File: config.mk
export PLATFORM = ihp-sg13g2
export DESIGN_NAME = soc_clk_gate_ctrl_flat
export DESIGN_NICKNAME = d
export VERILOG_FILES = /design/src/rtl/soc_clk_gate_ctrl_if.sv /design/src/rtl/soc_clk_gate_ctrl.sv /design/src/flat_wrapper.sv
export SDC_FILE = /design/constraint.sdc
export NUM_CORES = 1
export LEC_CHECK = 0
export BUFFER_PORTS_ARGS = -buffer_cell sg13g2_buf_4
export CAP_MARGIN = 10
export CORE_UTILIZATION = 45
export CTS_CLUSTER_SIZE = 7
export DETAILED_ROUTE_END_ITERATION = 8
export PLACE_DENSITY = 0.82
export SLEW_MARGIN = 20
export SYNTH_ARGS = -nofsm -noshare
export SYNTH_HDL_FRONTEND = slang
export SYNTH_SLANG_ARGS = --single-unit
File: constraint.sdc
create_clock -name clk -period 1.3 [get_ports clk]
set_input_delay 0.26 -clock clk [delete_from_list [all_inputs] [get_ports clk]]
set_output_delay 0.26 -clock clk [all_outputs]
set_load 0.1 [all_outputs]
File: src/rtl/soc_clk_gate_ctrl_if.sv
// soc_clk_gate_ctrl_if: per-channel activity, wake handshake and gate-enable bundle
interface soc_clk_gate_ctrl_if #(parameter int CH_NUM = 4);
  logic [CH_NUM-1:0] ch_busy, ch_wake_req, ch_wake_ack, gate_en, ch_gated;
  modport master(output ch_busy, ch_wake_req, input ch_wake_ack, gate_en, ch_gated);
  modport slave(input ch_busy, ch_wake_req, output ch_wake_ack, gate_en, ch_gated);
endinterface

File: src/rtl/soc_clk_gate_ctrl.sv
// soc_clk_gate_ctrl: idle-timeout clock gating per channel with wake handshake; SOC_CLK_GATE_STAT_EN enables gated-cycle counters
module soc_clk_gate_ctrl #(
  parameter int CH_NUM = 4,
  parameter int IDLE_W = 8,
  parameter int WAKE_LAT = 2
) (
  input  logic                 clk,
  input  logic                 rst_b,
  input  logic [IDLE_W-1:0]    idle_thresh,
  input  logic                 force_on,
  input  logic                 stat_clr,
  output logic [CH_NUM*16-1:0] gated_cyc_cnt,
  soc_clk_gate_ctrl_if.slave   cg
);
  typedef enum logic [1:0] {RUN, OFF, WAKE} st_t;
  localparam int WW = WAKE_LAT > 1 ? $clog2(WAKE_LAT) : 1;
  logic [CH_NUM-1:0] gate_en_r, ack_v, gated_v;
  assign cg.gate_en = gate_en_r | {CH_NUM{force_on}};
  assign cg.ch_wake_ack = ack_v;
  assign cg.ch_gated = gated_v;
  for (genvar i = 0; i < CH_NUM; i++) begin : g_ch
    st_t st, st_n;
    logic [IDLE_W-1:0] icnt, icnt_n;
    logic [WW-1:0] wcnt, wcnt_n;
    logic act, hold, hit;
    assign act = cg.ch_busy[i] | cg.ch_wake_req[i];
    assign hold = idle_thresh == '0 || force_on;
    assign hit = !act && !hold && ({1'b0, icnt} + 1'b1 >= {1'b0, idle_thresh});
    // next state and counters; icnt is held at zero outside RUN so each wake starts a fresh idle count
    always_comb begin
      st_n = st == RUN ? (hit ? OFF : RUN) : st == OFF ? (act ? WAKE : OFF) : (wcnt == WW'(WAKE_LAT - 1) ? RUN : WAKE);
      icnt_n = (st != RUN || act || hold) ? '0 : (&icnt ? icnt : icnt + 1'b1);
      wcnt_n = st == WAKE ? wcnt + 1'b1 : '0;
    end
    // state and counter registers; reset leaves the clock running
    always_ff @(posedge clk or negedge rst_b)
      if (!rst_b) begin
        st <= RUN;
        icnt <= '0;
        wcnt <= '0;
      end else begin
        st <= st_n;
        icnt <= icnt_n;
        wcnt <= wcnt_n;
      end
    assign gate_en_r[i] = st != OFF;
    assign ack_v[i] = st == RUN;
    assign gated_v[i] = st == OFF;
`ifdef SOC_CLK_GATE_STAT_EN
    logic [15:0] gcnt;
    // saturating count of edges spent gated without override; clear wins
    always_ff @(posedge clk or negedge rst_b)
      if (!rst_b) gcnt <= '0;
      else if (stat_clr) gcnt <= '0;
      else if (st == OFF && !force_on && !(&gcnt)) gcnt <= gcnt + 1'b1;
    assign gated_cyc_cnt[16*i +: 16] = gcnt;
`else
    assign gated_cyc_cnt[16*i +: 16] = '0;
`endif
  end
`ifndef SOC_CLK_GATE_STAT_EN
  logic unused_stat_clr;
  assign unused_stat_clr = stat_clr;
`endif
endmodule

File: src/flat_wrapper.sv
// flat-port wrapper written by rule: the top's interface ports become plain ports
module soc_clk_gate_ctrl_flat 
#(
  parameter int CH_NUM = 4,
  parameter int IDLE_W = 8,
  parameter int WAKE_LAT = 2
)
  (clk, rst_b, idle_thresh, force_on, stat_clr, gated_cyc_cnt, cg_ch_busy, cg_ch_wake_req, cg_ch_wake_ack, cg_gate_en, cg_ch_gated);
  soc_clk_gate_ctrl_if #(.CH_NUM(CH_NUM)) cg_i ();
  input  logic clk;
  input  logic rst_b;
  input  logic [IDLE_W-1:0] idle_thresh;
  input  logic force_on;
  input  logic stat_clr;
  output logic [CH_NUM*16-1:0] gated_cyc_cnt;
  input wire logic [$bits(cg_i.ch_busy)-1:0] cg_ch_busy;
  input wire logic [$bits(cg_i.ch_wake_req)-1:0] cg_ch_wake_req;
  output wire logic [$bits(cg_i.ch_wake_ack)-1:0] cg_ch_wake_ack;
  output wire logic [$bits(cg_i.gate_en)-1:0] cg_gate_en;
  output wire logic [$bits(cg_i.ch_gated)-1:0] cg_ch_gated;
  assign cg_i.ch_busy = cg_ch_busy;
  assign cg_i.ch_wake_req = cg_ch_wake_req;
  assign cg_ch_wake_ack = cg_i.ch_wake_ack;
  assign cg_gate_en = cg_i.gate_en;
  assign cg_ch_gated = cg_i.ch_gated;
  soc_clk_gate_ctrl #(.CH_NUM(CH_NUM), .IDLE_W(IDLE_W), .WAKE_LAT(WAKE_LAT)) u_core (.clk(clk), .rst_b(rst_b), .idle_thresh(idle_thresh), .force_on(force_on), .stat_clr(stat_clr), .gated_cyc_cnt(gated_cyc_cnt), .cg(cg_i));
endmodule
==> run_results.csv <==
group,metric,value,unit
synthesis,synth_largest_area_cell,"dfrbpq_1",
sta,fanout_violations,0,
drt,drt_iter0_markers,316,
floorplan,die_h,152,µm
sta,layout_setup_ws,0.0255,ns
global_routing,grt_max_degree,9,
critical_path,critPathKind,"flip-flop to flip-flop",
clocking,path_clk_slew,0.05,ns
drt,ant_nets,0,
drt,vias,3298,
critical_path,path_cells,"nor2b_2 > o21ai_1 > a221oi_1 > buf_1 > nor2_1 > o21ai_1 > a21oi_1 > nor4_2",
sta,setup_viol,0,
cells_and_area,final_core_util,54.0,%
global_routing,grt_pass1_wl,20400,µm
placed_design,placed_cells,543,
critical_path,ff2ff_path_depth,8,
global_routing,grt_pass1_vias,3212,
drt,wl_per_cell,22.7,µm
floorplan,fp-row-count,30,
placed_design,dp_hpwl,10400,µm
synthesis,syn_area,6120,µm²
synthesis,yosysMostFrequentCell,"buf_1",
sta,slew_headroom,90.1,%
critical_path,r2r_slack,0.03,ns
synthesis,synth_warnings,1,
clocking,cts_root_buf,"buf_4",
power,power.density,427,nW/µm²
sta,hold_viol,0,
cells_and_area,n_antenna_cell,0,
clocking,clk_latency,0.23,ns
synthesis,ys_ff_latch,44,
cells_and_area,num-nets-final,584,
critical_path,worstPathArrival,1.37,ns
synthesis,synthTopCellsByArea,"dfrbpq_1 35%, buf_1 8.2%, a21oi_1 6.4%",
cells_and_area,area_delta_synth_final,16.3,%
critical_path,crit_top_cell,"o21ai_1",
floorplan,die_w,152,µm
clocking,cts.path.max_buffers,2,
placed_design,place.gp.congestion,0.560,
cells_and_area,stdcell_count,566,
hold_path,hold_class,"input pin to async pin",
floorplan,ios,96,
floorplan,core-area,13200,µm²
sta,rsz0062_at_grt,"yes",
clocking,cts_buffers,9,
global_routing,antenna_found_initial,0,
synthesis,yosysSeqAreaShare,35.2,%
clocking,cts_htree_levels,3,
floorplan,dieArea,23000,µm²
placed_design,dpl_worst_slack,-0.145,ns
synthesis,ys.flop_type,"dfrbpq_1",
critical_path,slowest_stage,"dfrbpq_2",
floorplan,initial_core_util,46.4,%
sta,worst_pin_slew,0.248,ns
synthesis,synthTopCellsByCount,"69 x buf_1, 50 x nor2_1, 44 x dfrbpq_1",
drt,dr.pass1.iters,4,
critical_path,r2r_start,"u_core.g_ch[2].icnt[0]$_DFFE_PN0P_",
drt,drc,0,
drt,vias_per_cell,5.83,
sta,fin_skew,0.00566,ns
critical_path,worstSetupEndpointType,"flip-flop",
drt,drt_wl_total,12900,µm
flow_run,drv_cap,0,
clocking,cts_tree,"built",
sta,max_freq,785,MHz
power,p_total,3.03,mW
critical_path,cp.required,1.40,ns
critical_path,timing.rr.end,"u_core.g_ch[2].st[0]$_DFF_PN0_",
synthesis,syn_area_per_cell,13.0,µm²
placed_design,numPortBuffers,30,
critical_path,cpPeakStageDelay,0.23,ns
critical_path,critPathLaunchType,"flip-flop",
clocking,cts_sinks,44,
sta,fin_crit,1.27,ns
synthesis,synth_top_area_share,35.2,%
global_routing,grt.overflow.total,0,
power,ir_drop,7180,µV
power,leakage,409,nW
sta,finalMaxSlewViolations,0,
critical_path,path_max_fanout,6,
sta,min_period_over_period,98.0,%
synthesis,synthCells,469,
synthesis,synthDistinctLibCells,31,
global_routing,track_usage,7.46,%
cells_and_area,layout-drive-gt1-share,15.5,%
run_status,outcome,"finished clean",
floorplan,taps,0,
[report_power, final]
part | switching [mW] | internal [mW] | total, mW
Sequential | 0.00797 | 1.85 | 1.85
Clock | 0.307 | 0.264 | 0.571
Combinational | 0.503 | 0.107 | 0.610
Total | 0.818 | 2.22 | 3.03
[routing by layer]
metal	wire, µm	GRT usage (%)
Metal2	6710	20.2
Metal5	19	0
Metal4	737	0.217
Metal3	5410	10.6
[cells by family after synthesis]
family	Yosys count	synth area share, %
other	1	0.119
and+or+nand+nor	203	30.0
buffers and inverters	106	14.5
AOI/OAI and AO/OA	100	16.6
DFF	44	35.2
xor gates and xnor gates	15	3.56
[cells in the final DEF, fill, tap and decap left out]
cell type,n
buf_1,55
a22oi_1,8
nor2_2,7
nor3_1,11
dfrbpq_2,7
a21oi_1,43
nand4_1,8
and2_1,10
nor4_2,5
xnor2_1,11
or3_1,2
nand2_1,25
nor4_1,3
nor2b_2,5
and3_2,1
or2_1,7
nand3_1,22
nand3b_1,2
and4_2,2
nor2_1,46
nand2_2,1
xor2_1,4
and3_1,4
buf_4,43
nand2b_1,23
dfrbpq_1,37
buf_8,3
a221oi_1,13
inv_1,25
o21ai_1,30
buf_2,14
or4_1,3
nor2b_1,16
tielo,64
a21o_1,6
[area by class of cell]
type	count	area, µm²
Tie cell	64	464
Sequential cell	44	2170
Multi-Input combinational cell	318	3120
Timing Repair Buffer	106	1090
Fill cell	760	6060
Clock inverter	4	21.8
Inverter	21	114
Clock buffer	9	131
[sequential cells by signal, summed over array words and instances (netlist names)]
signal	count
u_core.g_ch.wcnt	4
u_core.g_ch.icnt	32
u_core.g_ch.st	8
[worst max-delay path by stage]
stage                     slack [ns]  depth (start not counted)                        endpoint                          startpoint
final                           0.03                          8  u_core.g_ch[2].st[0]$_DFF_PN0_  u_core.g_ch[2].icnt[0]$_DFFE_PN0P_
after global routing           -0.06                          8  u_core.g_ch[2].st[0]$_DFF_PN0_  u_core.g_ch[2].icnt[0]$_DFFE_PN0P_
after detailed placement       -0.15                          9  u_core.g_ch[2].st[0]$_DFF_PN0_                      idle_thresh[2]
after CTS                      0.001                          7  u_core.g_ch[2].st[0]$_DFF_PN0_  u_core.g_ch[2].icnt[2]$_DFFE_PN0P_
after global placement         -0.12                          9  u_core.g_ch[1].st[0]$_DFF_PN0_                      idle_thresh[1]
after floorplan                -0.19                          2                   cg_gate_en[2]      u_core.g_ch[2].st[0]$_DFF_PN0_
[worst max-delay path: cells and delay by family, from the launching register on]
family          cells  cell delay [ns]
compound gates      4             0.51
buf+inv             1             0.11
flops               1             0.23
simple gates        3             0.29
[metrics by stage]
| stage | cell area, µm² | hold slack, ns | TNS [ns] |
|---|---|---|---|
| 6_report | 7110 | 0.246 | 0 |
| 5_1_grt | 7110 | 0.225 | -0.0851 |
| 4_1_cts | 6990 | 0.240 | 0 |
| 3_5_place_dp | 6810 | 0.263 | -0.607 |
| 3_3_place_gp | 6810 | 0.254 | -0.409 |
| 2_1_floorplan | 6600 | 0.245 | -0.757 |
[timing repair]
item,in CTS,in global routing
setup endpoints to repair,2,4
pin swaps,1,16
hold buffers,0,0
setup buffers,2,8
resized for setup,3,15
(Power assumes the default switching activity.)
